--- src/rtl/pcie_ss_ctrl_pkg.sv ---
// Shared definitions for the PCIe subsystem control bridge.
// The PCIe CSR block imports the same command encoding from here.
package pcie_ss_ctrl_pkg;

    localparam int PCIE_LITE_CSR_WIDTH = 20;

    localparam logic [31:0] SS_ERR_DATA = 32'hFFFF_FFFF;

    typedef enum logic [1:0] {
        SS_CMD_IDLE = 2'b00,
        SS_CMD_RD   = 2'b01,
        SS_CMD_WR   = 2'b10,
        SS_CMD_RSVD = 2'b11
    } t_ss_cmd;

    typedef enum logic [1:0] {
        ST_IDLE,
        ST_ISSUE,
        ST_WAIT_RD,
        ST_DONE
    } t_ss_ctrl_state;

endpackage

--- src/rtl/pcie_ss_ctrl_bridge.sv ---
// Level-coded SS_CMD to single Avalon-MM access bridge.
// Optional access timeout: define PCIE_SS_CTRL_TIMEOUT_EN.
module pcie_ss_ctrl_bridge
    import pcie_ss_ctrl_pkg::*;
#(
    parameter int ADDR_WIDTH     = PCIE_LITE_CSR_WIDTH,
    parameter int TIMEOUT_CYCLES = 1024
) (
    input  logic                  clk,
    input  logic                  rst_n,
    input  logic [1:0]            i_ss_ctrl_cmd,
    input  logic [ADDR_WIDTH-1:0] i_ss_ctrl_addr,
    input  logic [31:0]           i_ss_ctrl_writedata,
    output logic [31:0]           o_ss_readdata,
    output logic                  o_ss_ack,
    output logic                  o_ss_error,
    output logic [ADDR_WIDTH-1:0] o_avmm_address,
    output logic                  o_avmm_read,
    output logic                  o_avmm_write,
    output logic [31:0]           o_avmm_writedata,
    output logic [3:0]            o_avmm_byteenable,
    input  logic                  i_avmm_waitrequest,
    input  logic                  i_avmm_readdatavalid,
    input  logic [31:0]           i_avmm_readdata
);

    if (TIMEOUT_CYCLES < 2 || TIMEOUT_CYCLES > 65535) begin : g_bad_timeout
        $error("TIMEOUT_CYCLES out of range 2..65535");
    end

    t_ss_ctrl_state state_q, state_d;
    t_ss_cmd        cmd;
    logic           armed_q;
    logic           is_wr_q;
    logic           launch, rsvd, accept, rd_done, tmo, tmo_hit;

    assign cmd               = t_ss_cmd'(i_ss_ctrl_cmd);
    assign o_avmm_byteenable = 4'hF;

`ifdef PCIE_SS_CTRL_TIMEOUT_EN
    localparam int CNT_W = $clog2(TIMEOUT_CYCLES + 1);
    logic [CNT_W-1:0] tmo_cnt_q;

    // Fires on the last allowed cycle so the request drops right after it.
    assign tmo_hit = (tmo_cnt_q == CNT_W'(TIMEOUT_CYCLES - 1));

    always_ff @(posedge clk or negedge rst_n) begin
        if (!rst_n) begin
            tmo_cnt_q <= '0;
        end else if (launch) begin
            tmo_cnt_q <= '0;
        end else if (state_q == ST_ISSUE || state_q == ST_WAIT_RD) begin
            tmo_cnt_q <= tmo_cnt_q + 1'b1;
        end
    end
`else
    assign tmo_hit = 1'b0;
`endif

    always_comb begin
        state_d = state_q;
        launch  = 1'b0;
        rsvd    = 1'b0;
        accept  = 1'b0;
        rd_done = 1'b0;
        tmo     = 1'b0;
        unique case (state_q)
            ST_IDLE: begin
                if (armed_q && (cmd == SS_CMD_RD || cmd == SS_CMD_WR)) begin
                    launch  = 1'b1;
                    state_d = ST_ISSUE;
                end else if (armed_q && cmd == SS_CMD_RSVD) begin
                    rsvd    = 1'b1;
                    state_d = ST_DONE;
                end
            end
            ST_ISSUE: begin
                if (!i_avmm_waitrequest) begin
                    accept  = 1'b1;
                    state_d = is_wr_q ? ST_DONE : ST_WAIT_RD;
                end else if (tmo_hit) begin
                    tmo     = 1'b1;
                    state_d = ST_DONE;
                end
            end
            ST_WAIT_RD: begin
                if (i_avmm_readdatavalid) begin
                    rd_done = 1'b1;
                    state_d = ST_DONE;
                end else if (tmo_hit) begin
                    tmo     = 1'b1;
                    state_d = ST_DONE;
                end
            end
            ST_DONE: begin
                if (cmd == SS_CMD_IDLE) state_d = ST_IDLE;
            end
            default: state_d = ST_IDLE;
        endcase
    end

    always_ff @(posedge clk or negedge rst_n) begin
        if (!rst_n) begin
            state_q          <= ST_IDLE;
            armed_q          <= 1'b1;
            is_wr_q          <= 1'b0;
            o_ss_readdata    <= '0;
            o_ss_ack         <= 1'b0;
            o_ss_error       <= 1'b0;
            o_avmm_address   <= '0;
            o_avmm_read      <= 1'b0;
            o_avmm_write     <= 1'b0;
            o_avmm_writedata <= '0;
        end else begin
            state_q <= state_d;
            // Re-arm only on an idle command so a held command fires once.
            if (cmd == SS_CMD_IDLE) begin
                armed_q <= 1'b1;
            end else if (launch || rsvd) begin
                armed_q <= 1'b0;
            end
            if (launch) begin
                o_avmm_address   <= i_ss_ctrl_addr;
                o_avmm_writedata <= i_ss_ctrl_writedata;
                is_wr_q          <= (cmd == SS_CMD_WR);
                o_avmm_read      <= (cmd == SS_CMD_RD);
                o_avmm_write     <= (cmd == SS_CMD_WR);
                o_ss_ack         <= 1'b0;
                o_ss_error       <= 1'b0;
                o_ss_readdata    <= '0;
            end
            if (rsvd || tmo) begin
                o_ss_ack      <= 1'b1;
                o_ss_error    <= 1'b1;
                o_ss_readdata <= SS_ERR_DATA;
            end
            if (accept || tmo) begin
                o_avmm_read  <= 1'b0;
                o_avmm_write <= 1'b0;
            end
            if (accept && is_wr_q) begin
                o_ss_ack <= 1'b1;
            end
            if (rd_done) begin
                o_ss_readdata <= i_avmm_readdata;
                o_ss_ack      <= 1'b1;
            end
        end
    end

endmodule

--- config.mk ---
export PLATFORM = asap7
export DESIGN_NAME = pcie_ss_ctrl_bridge
export DESIGN_NICKNAME = d
export VERILOG_FILES = /design/src/rtl/pcie_ss_ctrl_pkg.sv /design/src/rtl/pcie_ss_ctrl_bridge.sv
export SDC_FILE = /design/constraint.sdc
export NUM_CORES = 1
export LEC_CHECK = 0
export BUFFER_PORTS_ARGS = -buffer_cell BUFx2_ASAP7_75t_R
export CAP_MARGIN = 20
export CORE_MARGIN = 1
export CORE_UTILIZATION = 51
export CORNER = TC
export DETAILED_ROUTE_END_ITERATION = 10
export GPL_TIMING_DRIVEN = 0
export PLACE_DENSITY = 0.82
export SETUP_SLACK_MARGIN = 5.0
export SYNTH_ARGS = -nofsm -noshare
export SYNTH_HDL_FRONTEND = slang
export SYNTH_SLANG_ARGS = --single-unit
export TNS_END_PERCENT = 20
--- constraint.sdc ---
# times in ps, capacitances in fF
create_clock -name clk -period 240 [get_ports clk]
set_input_delay 12 -clock clk [delete_from_list [all_inputs] [get_ports clk]]
set_output_delay 12 -clock clk [all_outputs]
set_load 2 [all_outputs]
# Word level (Yosys, flattened, before mapping)
# Index checks and enable logic that the tools add are counted.
# classes
div_mod_pow,0
n_eq_ne,10
order_cmp,0
n_addsub,0
mux,29
n_reduce_logical,13
n_shift,0
multipliers,0
n_bitwise,0
# ops
operator,n
$mux 32,3
$mux 1,20
$mux 2,5
$eq 2x2->1 const B,4
$pmux 2 s4,1
$ne 2x2->1 const B,3
$reduce_bool 2->1,3
$eq 2x1->1 const B,2
$logic_not 2->1,2
$reduce_and 4->1,1
$reduce_bool 4->1,1
$logic_and 1x1->1,3
$ne 3x3->1 const B,1
$reduce_bool 3->1,1
$logic_or 1x1->1,2
# totals
register_bits,92
ramBits,0
memories,0
latchBits,0
input_bits,90
wordCells,62
output_inout_bits,92
romBits,0

# Longest topological paths before layout
# Gate-level depths: netlist of run 1.
# depth
depth_word,9
ltp_mapped,7
mapped_depth_nobuf,4

# Worst setup path before layout of run 1
# OpenSTA, ideal clock, no wires.
# synth_path
kind,reg2reg
from,register state_q[1]
to,register o_avmm_address[0]
slack_ps,16.8
required_ps,221.2
stages_incl_launch_ff,8
synth_period_minus_slack_ps,223.2
setup_ps,18.8
path_buffers,3
t_arrival_ps,204.4
path_cell_list,DFFASRHQNx1 -> BUFx6f -> NAND2x2 -> OR3x1 -> BUFx6f -> BUFx4f -> NAND2x1 -> OA21x2
# synth_between
elab_chain_cells,2
# synth_rtl
element,line_no,rtl
from (decl),pcie_ss_ctrl_bridge.sv:31,"t_ss_ctrl_state state_q, state_d;"
from (signal assigned),pcie_ss_ctrl_bridge.sv:115,state_q <= state_d;
$logic_not 2->1,pcie_ss_ctrl_bridge.sv:67,unique case (state_q)
$mux 1,pcie_ss_ctrl_bridge.sv:67,
to (signal assigned),pcie_ss_ctrl_bridge.sv:123,o_avmm_address <= i_ss_ctrl_addr;
to (decl),pcie_ss_ctrl_bridge.sv:17,"output logic [ADDR_WIDTH-1:0] o_avmm_address,"
# No other way between the ends.
# A chain may end at the register's enable or synchronous reset.

# Final worst setup path of run 1
# layout_path
from,register state_q[0]
to,register o_avmm_writedata[31]
# layout_between
elab_chain_cells,2
# layout_rtl
element,line_no,rtl
$logic_not 2->1,pcie_ss_ctrl_bridge.sv:67,
$mux 1,pcie_ss_ctrl_bridge.sv:67,
to (signal assigned),pcie_ss_ctrl_bridge.sv:124,o_avmm_writedata <= i_ss_ctrl_writedata;
to (decl),pcie_ss_ctrl_bridge.sv:20,"output logic [31:0] o_avmm_writedata,"
# No other way between the ends.

==> flow_summary.yaml, run 1 <==
synth:
  yosysTopAreaCell: "DFFASRHQNx1"
  netlist_instances: 387
  synth.cell_area_um2: 61.1
  ys_top_cells_by_count: "INVx1, DFFASRHQNx1, OA21x2, NAND2x1, AO221x1"
  synth_most_common_cell: "INVx1"
  syn_avg_cell_area_um2: 0.158
  ys_top_cells_by_area: "DFFASRHQNx1, OA21x2, NAND2x1"
  async_reset_ff_share_pct: 100
  yosys_warnings: 1
  ys_seq_elements: 92
  ys_types: 25
  ys_seq_area_share_pct: 57.1
  yosys.area.top_type_share_pct: 57.1
  synthFlopType: "DFFASRHQNx1"
detailed_routing:
  wl_m2_um: 502
  m3WireLength_um: 918
  avgViaCountPerCell: 5.90
  wl_m4_um: 215
  wl_per_cell_um: 1.81
  dr.pass1.iters: 4
  drt_iter0_drc: 120
  drt-total-wl_um: 1740
  postRouteAntennaNets: 0
  num_vias: 5674
  drc: 0
clock_network:
  clock_latency_ps: 63
  h-tree-depth: 3
  clockBufferDepth: 2
  clkTransAtPathRegs_ps: 26
  clock_sinks: 92
  cts-buffers-inserted: 9
  cts_tree: "done"
  cts-root-buf: "BUFx4"
global_route:
  gr-total-overflow: 0
  grt_pass1_wl_um: 2530
  grt_pass1_vias: 5343
  grt_max_degree: 47
  grt_usage_pct: 11.7
place:
  hpwl_um: 1070
  io_buffers: 177
  placed_area_um2: 81.3
  place.gp.congestion: 0.557
final_layout:
  syn2layout_area_growth_pct: 61.0
  finish.utilization_pct: 83.5
  nNetsFinal: 966
  diodes: 0
  final_cell_area_um2: 98.4
  final_layout_size_suffix_gt1_share_pct: 55.8
outcome:
  violations: "negative setup slack"
  status: "complete, but fails checks"
worst_setup_path:
  required_ps: 286
  crit_type: "flop to flop"
  crit_start: "state_q[0]"
  cp_max_fo: 10
  worst_ep_arrival_time_ps: 292
  rr_startpoint: "state_q[0]"
  start_kind: "flop"
  critPathCaptureType: "flop"
power_and_ir_drop:
  power_density_nw_per_um2: 23900
  p_leak_uw: 0.0750
  vdd_ir_drop_max_mv: 15.5
sta:
  layout_min_cycle_time_ps: 246
  fin_skew_ps: 3.79
  whs_ps: 1.25
  setup_viol: 28
  finalSetupTns_ps: -66.1
  fmax_mhz: 4070
  rsz0062_at_grt: "yes"
  fin_ws_ps: -5.60
  maxSlewHeadroom_pct: 78.8
  drv_slew: 0
  period_share_pct: 102
  tightest_slew_ps: 67.9
  hold_violations: 0
floorplan:
  die-width_um: 12.9
  start_util_pct: 51.9
  coreArea_um2: 118
  num_rows: 40
  die_area_um2: 168
  io_pins: 182
  die_y_um: 12.9
hold_path:
  min_from: "i_ss_ctrl_writedata[30]"
  min_path_type: "input port to flop"
flow_run:
  drv_cap: 0
==> registers in the layout (all words and copies together) (netlist names), 2 cells and up <==
name / count
o_avmm_writedata: 32
state_q: 2
o_avmm_address: 20
o_ss_readdata: 32
==> through the flow <==
step,instances,power [uW],setup slack (ps)
floorplan,482,1650,16.8
global placement,739,1970,-3.02
detailed placement,741,1990,-2.76
CTS,910,2300,1.60
global route,961,2430,-9.97
finish,961,2360,-5.60
==> worst paths after layout <==
check	cells past startpoint	endpoint	slack (ps)
worst max-delay path	7	o_avmm_writedata[31]	-6
worst min-delay path	4	o_avmm_writedata[30]	1
worst max register to register	7	o_avmm_writedata[31]	-6
worst min register to register	1	is_wr_q	65
max in group asynchronous	6	armed_q	135
min in group asynchronous	5	o_avmm_address[18]	7
==> critical path, stage by stage (launching register included) <==
cell and delay, ps:
DFFASRHQNx1 64, BUFx6f 26, NAND2x2 14, OR3x1 20, BUFx6f 23, BUFx12f 26
BUFx12f 22, OA21x2 23
==> logic make-up after synthesis <==
logic type      count (synthesis)  share of synthesized area (%)
compound gates                 99                           18.8
other cells                     1                         0.0716
flops                          92                           57.1
buf+inv                       121                           13.1
xor+xnor                        1                          0.286
simple gates                   73                           10.7
==> cell type report <==
type	instances	area, um2
flip-flops and latches	92	34.9
tie cells	96	4.20
fillers	451	19.4
multi-input cells	173	18.3
repair buffers	383	28.6
inverters	94	4.13
clock buffers	14	1.68
well taps	80	2.33
clock inverters	2	0.160
plain buffers	27	4.18
==> report_power, final <==
part	total [uW]	internal, uW	switching, uW
registers	893	769	124
logic	1180	621	562
clock network	281	132	149
total	2360	1520	835
==> per-layer routing <==
layer	global-route usage [%]	up-vias	part of all wire [%]
M2	23.9	2942	29
M4	3.37	128	12
M5	4.87	0	5.8
M6	0	0	0
M7	0	-	0
M1	-	2099	-
M3	25.2	505	53
==> cell usage in the layout (no fill, tap or decap), types with 2 or more instances in the layout <==
| master | count |
|---|---|
| BUFx12f | 8 |
| DFFASRHQNx1 | 92 |
| NAND2x1 | 53 |
| NAND2x2 | 2 |
| BUFx3 | 7 |
| AO221x1 | 32 |
| NOR2x1 | 2 |
| BUFx6f | 9 |
| AND3x1 | 3 |
| AO21x1 | 5 |
| BUFx2 | 386 |
| OA21x2 | 56 |
| OAI21x1 | 3 |
| INVx1 | 93 |
| TIEHIx1 | 96 |
| AND2x2 | 2 |
| BUFx10 | 3 |
| OR3x1 | 7 |
| BUFx4 | 9 |
==> what timing repair did <==
item	4_1_cts	5_1_grt
pin swaps	0	1
endpoints found under the setup margin	74	82
resized for setup	3	5
hold buffers	152	49
endpoints found under the hold margin	181	39
setup buffers	1	2
Note: power is estimated with default switching activity, not from simulation.
==> inputs of run 2 (changes only) <==
--- a/config.mk
+++ b/config.mk
@@ -5,6 +5,7 @@
 export SDC_FILE = /design/constraint.sdc
 export NUM_CORES = 1
 export LEC_CHECK = 0
+export ABC_AREA = 1
 export BUFFER_PORTS_ARGS = -buffer_cell BUFx2_ASAP7_75t_R
 export CAP_MARGIN = 20
 export CORE_MARGIN = 1
==> run 2 against run 1 <==
  * The run now ends clean
  * Largest power group unchanged
  * Largest cell class unchanged
  * Critical path depth unchanged
  * Routed wire length increased by 5.6%
  * Final cell count increased by 5.3%
==> flow_summary.yaml, run 2 <==
sta:
  setup_viol: 0
  fin_skew_ps: 3.82
  rsz0062_at_grt: "yes"
  hold_violations: 0
  whs_ps: 1.45
  fmax_mhz: 4210
  tightest_slew_ps: 72.1
  fin_ws_ps: 2.71
  finalSetupTns_ps: 0
  period_share_pct: 98.9
  drv_slew: 0
  layout_min_cycle_time_ps: 237
  maxSlewHeadroom_pct: 77.5
final_layout:
  final_layout_size_suffix_gt1_share_pct: 48.8
  final_cell_area_um2: 103
  largestRegisters: "o_avmm_writedata x32, o_ss_readdata x32, o_avmm_address x20"
  syn2layout_area_growth_pct: 58.5
  diodes: 0
  final_common_cell: "BUFx2"
  final_cell_mix: "BUFx2, TIEHIx1, INVx1, DFFASRHQNx1"
  nNetsFinal: 1015
  nFillCells: 476
clock_network:
  cts-buffers-inserted: 9
  clock_latency_ps: 64
  cts-root-buf: "BUFx4"
  clock_sinks: 92
  h-tree-depth: 3
  clockBufferDepth: 2
  clkTransAtPathRegs_ps: 26
  cts_tree: "done"
detailed_routing:
  dr.pass1.iters: 4
  postRouteAntennaNets: 0
  drc: 0
  wl_m2_um: 531
  wl_m4_um: 226
  m3WireLength_um: 968
  top_layer: "M5"
  drt_iter0_drc: 131
  avgViaCountPerCell: 5.88
  drt-total-wl_um: 1840
  num_vias: 5955
  wl_per_cell_um: 1.81
floorplan:
  die_y_um: 13.3
  start_util_pct: 52.0
  io_pins: 182
  coreArea_um2: 124
  die_area_um2: 176
  die-width_um: 13.3
  num_rows: 41
place:
  pre_cts_ws_ps: -7.66
  placed_area_um2: 84.9
  io_buffers: 177
  hpwl_um: 1080
  place.gp.congestion: 0.546
worst_setup_path:
  critPathCaptureType: "flop"
  start_kind: "flop"
  r2r_end: "o_ss_readdata[8]"
  crit_type: "flop to flop"
  cp_max_fo: 10
  crit_top_cell: "BUFx12f"
  worst_ep_arrival_time_ps: 283
  cp_cell_sequence: "BUFx6f, NAND2x2, NOR2x2, AO21x2, BUFx12f, BUFx12f, OAI21x1"
  required_ps: 286
  r2r_slack_ps: 3
  critPathMaxStageDelay_ps: 64
  rr_worst_depth: 7
  slowest_stage: "DFFASRHQNx1"
  rr_startpoint: "state_q[1]"
synth:
  yosys.area.top_type_share_pct: 53.9
  synth.cell_area_um2: 64.7
  synthFlopType: "DFFASRHQNx1"
  netlist_instances: 427
  synth_most_common_cell: "INVx1"
  ys_seq_elements: 92
  syn_avg_cell_area_um2: 0.152
  ys_seq_area_share_pct: 53.9
  yosys_warnings: 1
  ys_top_cells_by_area: "DFFASRHQNx1, AND3x1, AO21x1"
  yosysTopAreaCell: "DFFASRHQNx1"
  ys_top_cells_by_count: "INVx1, DFFASRHQNx1, AND3x1, AO21x1, OAI21x1"
  ys_types: 26
  async_reset_ff_share_pct: 100
hold_path:
  min_path_type: "input port to flop"
  min_to: "o_ss_readdata[19]"
  min_from: "i_avmm_readdata[19]"
  whs_path_depth: 5
global_route:
  grt_pass1_wl_um: 2710
  grt_usage_pct: 11.9
  grt_max_degree: 45
  gr-total-overflow: 0
  grt_pass1_vias: 5709
power_and_ir_drop:
  power_density_nw_per_um2: 23100
  power.total_uw: 2370
  vdd_ir_drop_max_mv: 16.1
  p_leak_uw: 0.0796
outcome:
  status: "finished clean"
flow_run:
  drv_cap: 0
==> run 2: changes by cell type after synthesis, sizes merged, moves of 4 or more <==
cell,delta
BUF,+7
AND3,+49
OR3,-6
NAND2,-48
OAI21,+35
AOI21,+34
NOR2,+4
AO221,-32
OA21,-55
AO21,+47
==> run 2: routing by layer <==
metal  global-route usage (%)  vias to the layer above
M1                          -                     2242
M2                       23.4                     3068
M3                       25.5                      527
M4                       4.27                      118
M5                       5.22                        0
M6                          0                        0
M7                          0                        -
==> run 2: cell families after synthesis <==
group	Yosys count	synth area share (%)
AOI/OAI and AO/OA	127	20.5
xor gates and xnor gates	1	0.248
buffers and inverters	130	14.2
DFF	92	53.9
other	1	0.0676
and+or+nand+nor	76	11.1
==> run 2: how the worst max path moves through the flow <==
stage | slack [ps] | from | to
detailed placement | -8 | state_q[1] | o_ss_readdata[3]
global placement | -4 | state_q[1] | o_ss_readdata[5]
floorplan | 5 | state_q[1] | o_ss_readdata[0]
global route | -4 | state_q[1] | o_ss_readdata[8]
CTS | 5 | state_q[1] | o_ss_readdata[3]
finish | 3 | state_q[1] | o_ss_readdata[8]
==> run 2: per-stage QoR <==
| step | std cells | util (%) |
|---|---|---|
| 4_1_cts | 968 | 79.7 |
| 5_1_grt | 1012 | 82.5 |
| 2_1_floorplan | 522 | - |
| 6_report | 1012 | 82.5 |
| 3_3_place_gp | 781 | 67.7 |
| 3_5_place_dp | 783 | 68.3 |
==> run 2: repair_timing <==
action | in CTS | in global routing
cloned | 1 | 0
gates resized for setup | 0 | 2
setup buffers | 6 | 0
pin swaps | 3 | 11
hold buffers | 163 | 44
endpoints found under the setup margin | 81 | 73
hold endpoints to repair | 183 | 37
==> run 2: area by class of cell <==
class	count	area [um2]	share of cell area [%]
Inverter	96	4.24	4.14
Clock buffer	12	1.50	1.46
Tap cell	82	2.39	2.33
Multi-Input combinational cell	205	20.7	20.2
Tie cell	96	4.20	4.09
Sequential cell	92	34.9	34.0
Buffer	33	5.03	4.90
Timing Repair Buffer	392	29.3	28.6
Clock inverter	4	0.350	0.341
==> run 2: power by group <==
group | internal, uW | switching, uW | leakage (uW) | total (uW)
Combinational | 594 | 650 | 0.0619 | 1240
Clock | 125 | 159 | 0.00234 | 284
Sequential | 731 | 112 | 0.0154 | 843
==> run 2: critical path, delay by kind of cell (launching register included) <==
| family | cells | cell delay (ps) |
|---|---|---|
| buffers and inverters | 3 | 67 |
| flip-flops | 1 | 64 |
| AND/OR/NAND/NOR | 2 | 35 |
| AO/OA/AOI/OAI | 2 | 50 |
==> inputs of run 3 (changes only) <==
--- a/config.mk
+++ b/config.mk
@@ -9,11 +9,11 @@
 export BUFFER_PORTS_ARGS = -buffer_cell BUFx2_ASAP7_75t_R
 export CAP_MARGIN = 20
 export CORE_MARGIN = 1
-export CORE_UTILIZATION = 51
+export CORE_UTILIZATION = 25
 export CORNER = TC
 export DETAILED_ROUTE_END_ITERATION = 10
 export GPL_TIMING_DRIVEN = 0
-export PLACE_DENSITY = 0.82
+export PLACE_DENSITY_LB_ADDON = 0.08
 export SETUP_SLACK_MARGIN = 5.0
 export SYNTH_ARGS = -nofsm -noshare
 export SYNTH_HDL_FRONTEND = slang
==> constraint.sdc (replaced) <==
# times in ps, capacitances in fF
create_clock -name clk -period 270 [get_ports clk]
set_input_delay 13.5 -clock clk [delete_from_list [all_inputs] [get_ports clk]]
set_output_delay 13.5 -clock clk [all_outputs]
set_load 2 [all_outputs]
==> run 3 against run 2 <==
  * The flow now finishes with violations (negative hold slack)
  * Maximum frequency is 7.1% lower
  * Register-to-register slack better by 12 ps
  * Via count is 5.7% lower
  * Sequential share of layout area is 0.30 points lower
  * Power is 12% lower
  * Highest routed layer unchanged
  * Clock skew is 0.70 ps higher
  * Global-route usage is 5.5 points lower
  * Design area is 0.90% higher
  * Non-clock buffer count is 3 higher
  * Worst setup slack better by 12 ps
  * Sequential power is 12% lower
==> flow_summary.yaml, run 3 (synthesis results as in run 2) <==
sta:
  finalSetupTns_ps: 0
  rsz0062_at_grt: "yes"
  period_share_pct: 94.6
  layout_min_cycle_time_ps: 255
  fin_skew_ps: 4.52
  maxSlewHeadroom_pct: 60.0
  whs_ps: -0.689
  fin_ws_ps: 14.7
  fmax_mhz: 3920
  drv_slew: 0
  hold_violations: 1
  setup_viol: 0
  tightest_slew_ps: 128
final_layout:
  largestRegisters: "o_avmm_writedata x32, o_ss_readdata x32, o_avmm_address x20"
  finish.utilization_pct: 40.5
  final_cell_area_um2: 103
  nNetsFinal: 1017
  final_layout_size_suffix_gt1_share_pct: 49.0
  nFillCells: 1354
  final_cell_mix: "BUFx2, TIEHIx1, INVx1, DFFASRHQNx1"
  syn2layout_area_growth_pct: 59.9
  diodes: 0
  final_common_cell: "BUFx2"
outcome:
  status: "complete, but fails checks"
  violations: "negative hold slack"
floorplan:
  start_util_pct: 25.3
  die_area_um2: 327
  die_y_um: 18.1
  die-width_um: 18.1
  coreArea_um2: 255
  io_pins: 182
  num_rows: 59
global_route:
  gr-total-overflow: 0
  grt_usage_pct: 6.40
  grt_pass1_vias: 5576
  grt_max_degree: 41
  grt_pass1_wl_um: 2690
clock_network:
  cts-buffers-inserted: 9
  h-tree-depth: 3
  clock_sinks: 92
  cts-root-buf: "BUFx4"
  clockBufferDepth: 2
  clock_latency_ps: 66
  cts_tree: "done"
  cts_resized: 0
  clkTransAtPathRegs_ps: 28
power_and_ir_drop:
  vdd_ir_drop_max_mv: 6.43
  clkPwrFrac_pct: 11.8
  power_density_nw_per_um2: 20200
  p_leak_uw: 0.0802
  switching_power_uw: 802
  p_sw_share_pct: 38.3
  combPwrFrac_pct: 52.6
  internal_power_uw: 1290
  power_frac_seq_pct: 35.5
hold_path:
  min_path_type: "input port to flop"
  min_to: "o_ss_readdata[21]"
  min_from: "i_avmm_readdata[21]"
  whs_path_depth: 5
worst_setup_path:
  cp_top_family: "buffers and inverters"
  worst_ep_arrival_time_ps: 317
  r2r_end: "o_ss_readdata[2]"
  crit_type: "flop to flop"
  slowest_stage: "DFFASRHQNx1"
  r2r_slack_ps: 15
  critPathCaptureType: "flop"
  critPathBufInv: 4
  cp_max_fo: 10
  rr_startpoint: "state_q[1]"
  rr_worst_depth: 9
  critPathMaxStageDelay_ps: 65
  crit_top_cell: "BUFx12f"
  cp_cell_sequence: "BUFx6f, NAND2x2, NOR2x2, AND2x4, BUFx12f, BUFx12f, AOI21x1, BUFx2, OAI21x1"
  required_ps: 332
  start_kind: "flop"
place:
  hpwl_um: 1250
  place.gp.congestion: 0.526
  placed_area_um2: 86.0
  pre_cts_ws_ps: 20.8
  io_buffers: 177
detailed_routing:
  wl_per_cell_um: 1.63
  drt_iter0_drc: 83
  drc: 0
  num_vias: 5613
  drt-total-wl_um: 1710
  avgViaCountPerCell: 5.35
  dr.pass1.iters: 4
  postRouteAntennaNets: 0
flow_run:
  drv_cap: 0
==> run 3: changes by cell type in the layout (fill, tap and decap cells not counted), sizes merged <==
cell and delta:
NAND2 -1, BUF +3
==> run 3: per-stage QoR <==
stage               power (uW)  std cells
floorplan                 1460        522
global placement          1770        817
detailed placement        1780        819
CTS                       2090       1004
global route              2190       1050
finish                    2090       1050
==> run 3: worst reg2reg max path: stages, from the launching register on <==
cell,delay (ps)
DFFASRHQNx1,65
BUFx6f,26
NAND2x2,18
NOR2x2,22
AND2x4,29
BUFx12f,20
BUFx12f,25
AOI21x1,15
BUFx2,21
OAI21x1,10
==> run 3: final cells by class <==
| cell class | count | area [um2] | share of cell area [%] |
|---|---|---|---|
| buffer | 34 | 4.94 | 4.78 |
| inverter | 96 | 4.24 | 4.10 |
| multi-input combinational | 204 | 20.6 | 19.9 |
| clock inverter | 4 | 0.365 | 0.352 |
| tie | 96 | 4.20 | 4.06 |
| clock buffer | 12 | 1.40 | 1.35 |
| sequential | 92 | 34.9 | 33.7 |
| tap | 118 | 3.44 | 3.32 |
| timing repair buffer | 394 | 29.4 | 28.4 |
==> run 3: power by group through the flow <==
stage | clock [uW] | combinational [uW] | sequential, uW
after global routing | 268 | 1160 | 755
after CTS | 256 | 1090 | 745
after floorplan | 0 | 713 | 746
after detailed placement | 0 | 1020 | 758
final | 248 | 1100 | 744
after global placement | 0 | 1010 | 758
==> run 3: worst max-delay path by stage <==
stage          slack, ps        from  cells after the start                end
2_1_floorplan         35  state_q[1]                      7   o_ss_readdata[0]
3_3_place_gp           1       rst_n                      1            armed_q
3_5_place_dp          21  state_q[1]                      7  o_ss_readdata[26]
4_1_cts               14  state_q[1]                      9  o_ss_readdata[18]
5_1_grt                2  state_q[0]                      9  o_ss_readdata[13]
6_report              15  state_q[1]                      9   o_ss_readdata[2]
==> run 3: timing repair <==
action | in CTS | in global routing
setup endpoints to repair | 0 | 23
hold endpoints to repair | 117 | 25
hold buffers | 169 | 42
setup buffers | 0 | 5
==> run 3: routing by layer <==
layer	GRT usage (%)	vias up	wire, um
M2	14.1	3003	665
M1	-	2245	-
M3	12.5	269	804
M4	2.93	96	166
M5	1.98	0	76
M6	0	0	0
M7	0	-	0
